--- config.mk ---
export PLATFORM = asap7
export DESIGN_NAME = fxp_mult_arbiter
export DESIGN_NICKNAME = d
export VERILOG_FILES = /design/src/rtl/fxp_mult_arbiter.sv
export SDC_FILE = /design/constraint.sdc
export NUM_CORES = 1
export LEC_CHECK = 0
export BUFFER_PORTS_ARGS = -buffer_cell BUFx2_ASAP7_75t_R
export CAP_MARGIN = 10
export CORE_AREA = 1.2 1.2 12.7 12.9
export CORNER = BC
export CTS_CLUSTER_SIZE = 20
export DETAILED_ROUTE_END_ITERATION = 12
export DIE_AREA = 0 0 13.9 14.1
export PLACE_DENSITY = 0.78
export REMOVE_ABC_BUFFERS = 1
export SETUP_SLACK_MARGIN = 50.0
export SKIP_LAST_GASP = 1
export SYNTH_ARGS = -nofsm -noshare
export SYNTH_HDL_FRONTEND = slang
export SYNTH_SLANG_ARGS = --single-unit
export TNS_END_PERCENT = 20
--- constraint.sdc ---
# times in ps, capacitances in fF
create_clock -name clk -period 480 [get_ports clk]
set_input_delay 48 -clock clk [delete_from_list [all_inputs] [get_ports clk]]
set_output_delay 48 -clock clk [all_outputs]
set_load 0.5 [all_outputs]
--- src/rtl/fxp_mult_arbiter.sv ---
// Round-robin arbiter sharing one unpipelined fixed-point multiplier between NREQ val/rdy clients.
// Define FXP_MULT_ARB_FIXED_PRIO_EN to use fixed lowest-index priority; requester 0 may then starve the others.
module fxp_mult_arbiter #(
    parameter int n    = 32,
    parameter int d    = 16,
    parameter int NREQ = 4,
    localparam int IW  = $clog2(NREQ)
) (
    input  logic              clk,
    input  logic              reset,
    input  logic [NREQ-1:0]   req_val,
    output logic [NREQ-1:0]   req_rdy,
    input  logic [NREQ*n-1:0] req_a,
    input  logic [NREQ*n-1:0] req_b,
    output logic [NREQ-1:0]   resp_val,
    input  logic [NREQ-1:0]   resp_rdy,
    output logic [n-1:0]      resp_c,
    output logic              mult_recv_val,
    input  logic              mult_recv_rdy,
    output logic [n-1:0]      mult_a,
    output logic [n-1:0]      mult_b,
    input  logic              mult_send_val,
    output logic              mult_send_rdy,
    input  logic [n-1:0]      mult_c,
    output logic              busy,
    output logic [IW-1:0]     owner
);

    if (d < 0 || d > n || NREQ < 2) begin : g_param_check
        $error("fxp_mult_arbiter: need 0 <= d <= n and NREQ >= 2");
    end

    typedef enum logic {IDLE, BUSY} state_t;

    state_t        state, state_nxt;
    logic [IW-1:0] owner_nxt;
    logic [IW-1:0] grant;
    logic          grant_vld;

`ifdef FXP_MULT_ARB_FIXED_PRIO_EN
    always_comb begin
        grant     = '0;
        grant_vld = 1'b0;
        for (int i = NREQ - 1; i >= 0; i--) begin
            if (req_val[i]) begin
                grant     = IW'(i);
                grant_vld = 1'b1;
            end
        end
    end
`else
    logic [IW-1:0] ptr, ptr_nxt;

    // Search starts at ptr and wraps modulo NREQ, so non-power-of-two NREQ never leaves the valid range.
    always_comb begin
        grant     = '0;
        grant_vld = 1'b0;
        for (int k = 0; k < NREQ; k++) begin
            if (!grant_vld && req_val[(int'(ptr) + k) % NREQ]) begin
                grant     = IW'((int'(ptr) + k) % NREQ);
                grant_vld = 1'b1;
            end
        end
    end
`endif

    always_comb begin
        state_nxt     = state;
        owner_nxt     = owner;
`ifndef FXP_MULT_ARB_FIXED_PRIO_EN
        ptr_nxt       = ptr;
`endif
        req_rdy       = '0;
        resp_val      = '0;
        resp_c        = '0;
        mult_recv_val = 1'b0;
        mult_send_rdy = 1'b0;
        mult_a        = '0;
        mult_b        = '0;
        busy          = 1'b0;
        if (!reset) begin
            case (state)
                IDLE: begin
                    if (grant_vld) begin
                        mult_recv_val  = 1'b1;
                        mult_a         = req_a[int'(grant)*n +: n];
                        mult_b         = req_b[int'(grant)*n +: n];
                        req_rdy[grant] = mult_recv_rdy;
                        if (mult_recv_rdy) begin
                            owner_nxt = grant;
                            state_nxt = BUSY;
`ifndef FXP_MULT_ARB_FIXED_PRIO_EN
                            ptr_nxt   = (grant == IW'(NREQ - 1)) ? '0 : grant + IW'(1);
`endif
                        end
                    end
                end
                BUSY: begin
                    busy            = 1'b1;
                    resp_val[owner] = mult_send_val;
                    mult_send_rdy   = resp_rdy[owner];
                    resp_c          = mult_c;
                    if (mult_send_val && resp_rdy[owner])
                        state_nxt = IDLE;
                end
                default: state_nxt = IDLE;
            endcase
        end
    end

    always_ff @(posedge clk) begin
        if (reset) begin
            state <= IDLE;
            owner <= '0;
`ifndef FXP_MULT_ARB_FIXED_PRIO_EN
            ptr   <= '0;
`endif
        end else begin
            state <= state_nxt;
            owner <= owner_nxt;
`ifndef FXP_MULT_ARB_FIXED_PRIO_EN
            ptr   <= ptr_nxt;
`endif
        end
    end

endmodule

==> impl_metrics.tcl, run 1 <==
set metrics [dict create \
    fp.dieH_um 14.1 \
    htreeDepth 1 \
    crit_path_start "req_val[3]" \
    ys_seq_elements 5 \
    via_count 6604 \
    setup.worst_path.end_class "primary output" \
    crit_path_cell_trace "BUFx2 -> OR4x1 -> AND3x4 -> BUFx6f -> AND4x1 -> AO221x1 -> BUFx2" \
    required_ps 432 \
    seq_area_frac_synth_pct 3.18 \
    fin_skew_ps 0.593 \
    fp.coreArea_um2 130 \
    async_flop_share_pct 0 \
    crit_top_cell "BUFx2" \
    leakage_nw 41.9 \
    dp_slack_ps 160 \
    path_delay_family "simple AND/OR/NAND/NOR gates" \
    grt_pass1_vias 6381 \
    critPathKind "input port to primary output" \
    tritoncts "built" \
    ir_worst_vdd_v 0.00175 \
    rsz0062_at_grt "false" \
    n_antenna_cell 0 \
    crit_fanout 105 \
    dp_hpwl_um 1830 \
    maxSlewHeadroom_pct 43.2 \
    syn-mean-instance-area_um2 0.109 \
    max_stage_delay_ps 49 \
    wl_m4_um 471 \
    critPathBufInv 3 \
    setup_viol 0 \
    reg2reg_from "ptr[1]" \
    worstSkewPairLatency_ps 34 \
    p_per_area_nw_per_um2 4090 \
    synth.largest_area_cell "AO221x1" \
    yosysUniqueCellTypes 24 \
    worstHoldStart "reset" \
    syn_inst 421 \
    synth_area_leaders "AO221x1, AO22x1, AND4x1" \
    layout_min_cycle_time_ps 356 \
    yosys_warnings 1 \
    yosysMostFrequentCell "AND4x1" \
    drt-total-wl_um 2230 \
    clkTransAtPathRegs_ps 8 \
    nets 1073 \
    detail-route-antenna-nets 0 \
    fp-row-count 42 \
    gp_congestion 0.592 \
    wl_m3_um 914 \
    drt_iter0_markers 322 \
    ios 409 \
    dieArea_um2 196 \
    grt.overflow.total 0 \
    cap_violations 0 \
    dieWidth_um 13.9 \
    slew_viol_final 0 \
    grt.total_usage_pct 12.9 \
    clock_path_buffers 2 \
    numPortBuffers 408 \
    drc 0 \
    vias_per_cell 7.71 \
    grt_max_degree 106 \
    fmax_mhz 2810 \
    cp_slowest_cell "AND3x4" \
    drive_gt1_share_pct 61.1 \
    start_kind "input port" \
    cts_root_buf "BUFx4" \
    numCtsBuffers 3 \
    synth_top_area_share_pct 20.7 \
    period_share_pct 74.1 \
    min_path_type "input port to flop" \
    timing.final.ws_setup_ps 124 \
    synth_area_um2 45.8 \
    cts_setup_buffers 0 \
    synth_commonest_cells "AND4x1, AND3x1, AO221x1, AO22x1, BUFx2" \
    fillers 703 \
    routedWlPerCell_um 2.61 \
    yosys_most_used_dff "DFFHQNx1" \
    arrival_ps 308 \
    grt_pass1_wl_um 3270 \
    clock_sinks 5 \
    initial_core_util_pct 35.3 \
    drt_first_pass_iters 6 \
    cts-resized-gates 0 \
    hold_viol 0 \
    status "finished, final reports clean" \
    fin_util_pct 56.4 \
    worst_slew_pin_slew_ps 182 \
    holdBufCountCts 0 \
    wl_m2_um 581 \
    area_growth_pct 59.9 \
]
==> flip-flops by register name, summed over array words and instances (netlist names) <==
signal / cells
owner: 2
ptr: 2
state: 1
==> layout make-up <==
class | count | area, um2 | share of cell area, %
inverters | 10 | 0.452 | 0.617
repair buffers | 418 | 30.7 | 42.0
clock buffers | 4 | 0.379 | 0.518
flip-flops and latches | 5 | 1.46 | 1.99
well taps | 84 | 2.45 | 3.35
multi-input cells | 335 | 37.7 | 51.5
==> final timing paths <==
kind / end / slack, ps / depth (start not counted)
min: owner[0] / 23 / 2
max: mult_a[10] / 124 / 7
max reg2reg: ptr[0] / 259 / 6
min reg2reg: owner[0] / 68 / 2
==> power breakdown <==
group	total, mW	leakage (nW)	switching [mW]	internal, mW
Sequential	0.0212	0.806	0.00285	0.0183
Combinational	0.255	40.8	0.119	0.136
Clock	0.0238	0.272	0.00635	0.0174
==> metal layers <==
layer	part of all wire, %	up-vias	global-route usage, %
M6	0	0	0
M4	21	218	10.8
M7	0	-	0
M3	41	807	23.4
M5	12	2	8.16
M1	-	2450	-
M2	26	3127	22.1
==> stage by stage <==
| step | TNS [ps] | total power [mW] | cell area, um2 | hold slack (ps) | std cells |
|---|---|---|---|---|---|
| after floorplan | -2202 | 0.166 | 39.5 | 42.7 | 350 |
| after global placement | 0 | 0.271 | 72.8 | 57.9 | 852 |
| after detailed placement | 0 | 0.274 | 72.8 | 58.8 | 852 |
| after CTS | 0 | 0.299 | 73.2 | 22.8 | 856 |
| after global routing | 0 | 0.312 | 73.2 | 23.1 | 856 |
| final | 0 | 0.300 | 73.2 | 23.1 | 856 |
==> cells by family (layout without fill, tap and decap cells) <==
| kind of cell | Yosys count | count (layout) | share of synthesized area [%] |
|---|---|---|---|
| AOI/OAI and AO/OA | 149 | 149 | 44.2 |
| and+or+nand+nor | 186 | 186 | 37.9 |
| DFF | 5 | 5 | 3.18 |
| buffers and inverters | 81 | 432 | 14.7 |
==> worst reg2reg max path: stages (launching register included) <==
cell and delay [ps]:
DFFHQNx1 53, INVx2 18, AO21x1 19, AOI221x1 14, BUFx3 46, NAND2x1 39
OA211x2 24
==> cells in the final DEF (no fill, tap or decap), drive strengths merged <==
cell / synthesis / routed
OR2: 4 / 4
OA21: 2 / 2
AO32: 1 / 1
OA211: 7 / 7
AND2: 34 / 34
DFFHQN: 5 / 5
OR4: 1 / 1
OA22: 1 / 1
AOI221: 1 / 1
AO22: 65 / 65
AO221: 65 / 65
NOR2: 4 / 4
AND3: 68 / 68
INV: 10 / 10
AOI211: 1 / 1
AOI21: 2 / 2
AO21: 4 / 4
AND4: 70 / 70
NAND2: 5 / 5
BUF: 71 / 422
(Power assumes the default switching activity.)
==> run 2: changes to the inputs <==
Settings changed: CORE_AREA 1.2 1.2 12.7 12.9 to 1.2 1.2 12.8 13, DIE_AREA 0 0 13.9 14.1 to 0 0 14 14.2, PLACE_DENSITY 0.78 to 0.77.
Clock period 480 ps to 355 ps, I/O delays scaled along.
==> impl_metrics.tcl, run 2 (synthesis gave the netlist of run 1 again) <==
set metrics [dict create \
    status "finished, final reports clean" \
    slew_viol_final 0 \
    initial_core_util_pct 34.1 \
    p_per_area_nw_per_um2 5540 \
    layout_min_cycle_time_ps 303 \
    grt_max_degree 80 \
    wl_m3_um 839 \
    holdPathEnd "owner[0]" \
    cts_root_buf "BUFx4" \
    finalPower_mw 0.411 \
    htreeDepth 1 \
    grtUsagem3_pct 20.3 \
    numPortBuffers 408 \
    reg2reg_from "ptr[1]" \
    drt_first_pass_iters 4 \
    holdBufCountCts 0 \
    fp.coreArea_um2 134 \
    setup.worst_path.end_class "primary output" \
    fp.dieH_um 14.2 \
    crit_fanout 43 \
    tritoncts "built" \
    detail-route-antenna-nets 0 \
    fmax_mhz 3300 \
    hold_ws_ps 10.4 \
    mostFrequentLayoutCells "BUFx2, AND4x1, AND3x1" \
    critPathKind "flop to primary output" \
    grt.total_usage_pct 12.1 \
    nets 1079 \
    rsz0062_at_grt "false" \
    r2r_slack_ps 150 \
    setup_viol 0 \
    final_common_cell "BUFx2" \
    dp.cells 859 \
    period_share_pct 85.4 \
    dp_slack_ps 79.1 \
    drive_gt1_share_pct 61.6 \
    path_delay_family "compound AO/OA/AOI/OAI gates" \
    crit_cells 7 \
    numCtsBuffers 3 \
    required_ps 320 \
    use_m2_pct 21.3 \
    grt.busiest_layer "M2" \
    cap_violations 0 \
    ir_worst_vdd_v 0.00214 \
    drt-total-wl_um 2210 \
    timing.final.ws_setup_ps 51.7 \
    worstHoldStart "reset" \
    max_stage_delay_ps 50 \
    hold_viol 0 \
    ios 409 \
    worst_slew_pin_slew_ps 169 \
    grt.m4_usage_pct 10.6 \
    cp_slowest_cell "DFFHQNx1" \
    wl_m4_um 492 \
    maxSlewHeadroom_pct 47.3 \
    min_path_type "input port to flop" \
    worstSkewPairLatency_ps 34 \
    via_count 6549 \
    arrival_ps 268 \
    fillers 750 \
    leakage_nw 42.6 \
    drc 0 \
    grt_pass1_wl_um 3090 \
    fin_skew_ps 0.684 \
    crit_path_cell_trace "INVx1 -> OA21x2 -> OA22x2 -> BUFx6f -> AND4x1 -> AO221x1 -> BUFx2" \
    dieWidth_um 14 \
    regArea_um2 1.47 \
    clock_path_buffers 2 \
    area_growth_pct 61.8 \
    fin_cells 864 \
    start_kind "flop" \
    largestRegisters "owner (2), ptr (2), state (1)" \
    n_antenna_cell 0 \
    dp_hpwl_um 1800 \
    worst-r2r-cell-count 6 \
    dieArea_um2 199 \
    drt_iter0_markers 324 \
    holdPathStages 2 \
    clkTransAtPathRegs_ps 8 \
    gp_congestion 0.596 \
    critPathBufInv 3 \
    multi_input_area_um2 37.9 \
    routedWlPerCell_um 2.55 \
    reg2reg_to "ptr[1]" \
    wl_m2_um 585 \
    vias_per_cell 7.58 \
    grt.overflow.total 0 \
    clock_sinks 5 \
    grt_pass1_vias 5943 \
    fp-row-count 43 \
]
-- run 2: changes by cell type in the layout (fill, tap and decap cells not counted) --
cell,change
DFFHQNx1,-1
OR2x4,+1
BUFx3,+1
BUFx6f,+3
OR2x2,-1
BUFx4f,+1
DFFHQNx2,+1
OA22x2,+1
-- run 2: worst max-delay path by stage --
stage	start	endpoint
2_1_floorplan	req_val[3]	mult_a[0]
3_3_place_gp	ptr[1]	mult_b[7]
3_5_place_dp	ptr[1]	mult_b[7]
4_1_cts	ptr[1]	mult_b[7]
5_1_grt	ptr[1]	mult_b[25]
6_report	ptr[0]	mult_a[9]
-- run 2: per-stage QoR --
step                      TNS [ps]  instance area, um2  util (%)
after floorplan              -9137                39.5         -
after global placement           0                73.5      54.8
after detailed placement         0                73.5      54.8
after CTS                        0                73.9      55.1
after global routing             0                74.1      55.2
final                            0                74.1      55.2
-- run 2: cell type report --
type                    count  share of cell area [%]
clock buffers               4                   0.512
inverters                  10                   0.610
multi-input cells         336                    51.2
flip-flops and latches      5                    1.99
well taps                  86                    3.38
repair buffers            423                    42.3
-- run 2: worst register-to-register path, delay by kind of cell, from the launching register on --
family | cells | stage delay, ps
AO/OA/AOI/OAI | 4 | 92
buffers and inverters | 1 | 36
flip-flops | 1 | 52
AND/OR/NAND/NOR | 1 | 20
-- run 2: what timing repair did --
action                                  CTS  global route
gates cloned                              0             1
setup buffers                             0             0
endpoints found under the setup margin   42            54
pin swaps                                 0             1
gates resized for setup                   2             2
-- run 2: where the power goes --
| group | switching, mW | total [mW] | internal, mW |
|---|---|---|---|
| Combinational | 0.162 | 0.349 | 0.188 |
| Sequential | 0.00386 | 0.0287 | 0.0249 |
| Clock | 0.00904 | 0.0326 | 0.0236 |
| Total | 0.175 | 0.411 | 0.236 |
-- run 2: layer usage --
| metal | vias up | part of all wire (%) |
|---|---|---|
| M7 | - | 0 |
| M5 | 0 | 13 |
| M1 | 2465 | - |
| M6 | 0 | 0 |
| M3 | 779 | 38 |
| M2 | 3091 | 27 |
| M4 | 214 | 22 |
==> run 3: changes to the inputs <==
Settings changed: ABC_AREA from default to 1, CORE_AREA 1.2 1.2 12.8 13 to default, CORE_MARGIN from default to 1.2, CORE_UTILIZATION from default to 45, DIE_AREA 0 0 14 14.2 to default, PLACE_DENSITY 0.77 to 0.8, REMOVE_ABC_BUFFERS 1 to default.
==> impl_metrics.tcl, run 3 <==
set metrics [dict create \
    yosys_most_used_dff "DFFHQNx1" \
    synth_nets 1230 \
    drt_iter0_markers 107 \
    drt-total-wl_um 3010 \
    dp_hpwl_um 2400 \
    hold_ws_ps 15.8 \
    mostFrequentLayoutCells "BUFx2, AOI21x1, INVx1" \
    grt_pass1_wl_um 4470 \
    initial_core_util_pct 45.7 \
    dieWidth_um 16.1 \
    fin_cells 1443 \
    n_antenna_cell 0 \
    via_count 9561 \
    fillers 994 \
    worstSkewPairLatency_ps 34 \
    synth_top_area_share_pct 45.5 \
    gp_congestion 0.604 \
    routedWlPerCell_um 2.09 \
    crit_fanout 23 \
    area_growth_pct 47.9 \
    fmax_mhz 3040 \
    cts_root_buf "BUFx4" \
    rsz0062_at_grt "true" \
    dp_slack_ps 27.8 \
    drt_first_pass_iters 3 \
    syn-mean-instance-area_um2 0.0902 \
    wl_m4_um 445 \
    critPathKind "flop to primary output" \
    fin_skew_ps 1.02 \
    hold_viol 0 \
    dieArea_um2 258 \
    required_ps 320 \
    largestRegisters "owner (2), ptr (2), state (1)" \
    arrival_ps 293 \
    ir_worst_vdd_v 0.00606 \
    async_flop_share_pct 0 \
    grt_pass1_vias 9120 \
    grt_max_degree 37 \
    setup_viol 0 \
    yosysUniqueCellTypes 23 \
    synth.largest_area_cell "AOI21x1" \
    grt.total_usage_pct 13.1 \
    tritoncts "built" \
    clock_sinks 5 \
    detail-route-antenna-nets 0 \
    wl_m2_um 922 \
    layout_min_cycle_time_ps 329 \
    seq_area_frac_synth_pct 1.74 \
    finalSetupTns_ps 0 \
    min_path_type "input port to flop" \
    final_common_cell "BUFx2" \
    status "finished, final reports clean" \
    p_per_area_nw_per_um2 18300 \
    ios 409 \
    clkTransAtPathRegs_ps 9 \
    dp.cells 1400 \
    yosysMostFrequentCell "AOI21x1" \
    synth_area_leaders "AOI21x1, OAI21x1, INVx1" \
    fp.dieH_um 16.1 \
    cap_violations 0 \
    maxSlewHeadroom_pct 53.6 \
    synth_commonest_cells "AOI21x1, INVx1, OAI21x1, BUFx2, AND2x2" \
    nets 1644 \
    multi_input_area_um2 64.6 \
    holdBufCountCts 0 \
    numCtsBuffers 3 \
    yosys_warnings 1 \
    syn_inst 930 \
    slew_viol_final 0 \
    leakage_nw 71.7 \
    drc 0 \
    clock_path_buffers 2 \
    fp.coreArea_um2 184 \
    start_kind "flop" \
    htreeDepth 1 \
    synth_area_um2 83.9 \
    finalPower_mw 2.28 \
    vias_per_cell 6.63 \
    numPortBuffers 408 \
    ys_seq_elements 5 \
    grt.overflow.total 0 \
    wl_m3_um 1350 \
    timing.final.ws_setup_ps 26.2 \
    fp-row-count 50 \
    setup.worst_path.end_class "primary output" \
    worst_slew_pin_slew_ps 149 \
    drive_gt1_share_pct 41.0 \
    regArea_um2 1.47 \
    period_share_pct 92.6 \
]
[run 3: changes by cell type in the layout (fill, tap and decap cells not counted), sizes merged, moves of 65 or more]
cell and delta:
AND4 -70, AO22 -65, AO221 -65, AOI21 +325, BUF +66, INV +262
OAI21 +134
[run 3: cell families (layout without fill, tap and decap cells)]
logic type / count (synthesis) / in the layout / synth area share, %
AO/OA/AOI/OAI: 468 / 469 / 64.8
XOR/XNOR: 1 / 1 / 0.191
buffers and inverters: 353 / 765 / 22.2
flip-flops: 5 / 5 / 1.74
AND/OR/NAND/NOR: 103 / 103 / 11.1
[run 3: through the flow]
| step | instance area [um2] | util (%) |
|---|---|---|
| global placement | 115 | 62.7 |
| detailed placement | 115 | 62.7 |
| finish | 124 | 67.5 |
| global route | 124 | 67.5 |
| CTS | 118 | 64.3 |
| floorplan | 83.9 | - |
[run 3: area by class of cell]
class | instances | share of cell area (%)
multi-input cells | 573 | 52.1
repair buffers | 489 | 34.4
inverters | 272 | 9.71
well taps | 100 | 2.35
flip-flops and latches | 5 | 1.19
clock buffers | 4 | 0.306
[run 3: final timing paths]
check	slack [ps]	cells past startpoint	end	startpoint
max reg2reg	102	10	owner[0]	ptr[0]
max	26	12	mult_a[26]	ptr[0]
min reg2reg	58	2	owner[0]	owner[0]
min	16	2	ptr[0]	reset
[run 3: layer usage]
| layer | GRT usage [%] | vias up | part of all wire, % |
|---|---|---|---|
| M3 | 24.7 | 778 | 45 |
| M1 | - | 3748 | - |
| M7 | 0 | - | 0 |
| M6 | 0 | 2 | 0.066 |
| M2 | 25.7 | 4778 | 31 |
| M5 | 7.45 | 4 | 9.7 |
| M4 | 6.46 | 251 | 15 |
[run 3: critical path, stage by stage, from the launching register on]
cell      delay [ps]
DFFHQNx2          56
BUFx6f            23
NAND2x1           12
OAI21x1           15
NOR2x1            16
OAI21x1           13
NAND3x2           16
BUFx6f            17
BUFx6f            24
AOI21x1           15
OAI21x1           14
AOI21x1            9
BUFx2             15
[run 3: power by group]
group / total [mW] / switching (mW) / internal [mW] / leakage, nW
Clock: 0.0341 / 0.0105 / 0.0236 / 0.272
Sequential: 0.0375 / 0.00823 / 0.0293 / 0.847
Combinational: 2.20 / 1.26 / 0.946 / 70.6
Total: 2.28 / 1.28 / 0.999 / 71.7
[run 3: timing repair]
action	in CTS	in global routing
setup buffers	16	12
resized for setup	19	72
endpoints found under the setup margin	69	69
gates cloned	1	10
pin swaps	5	21
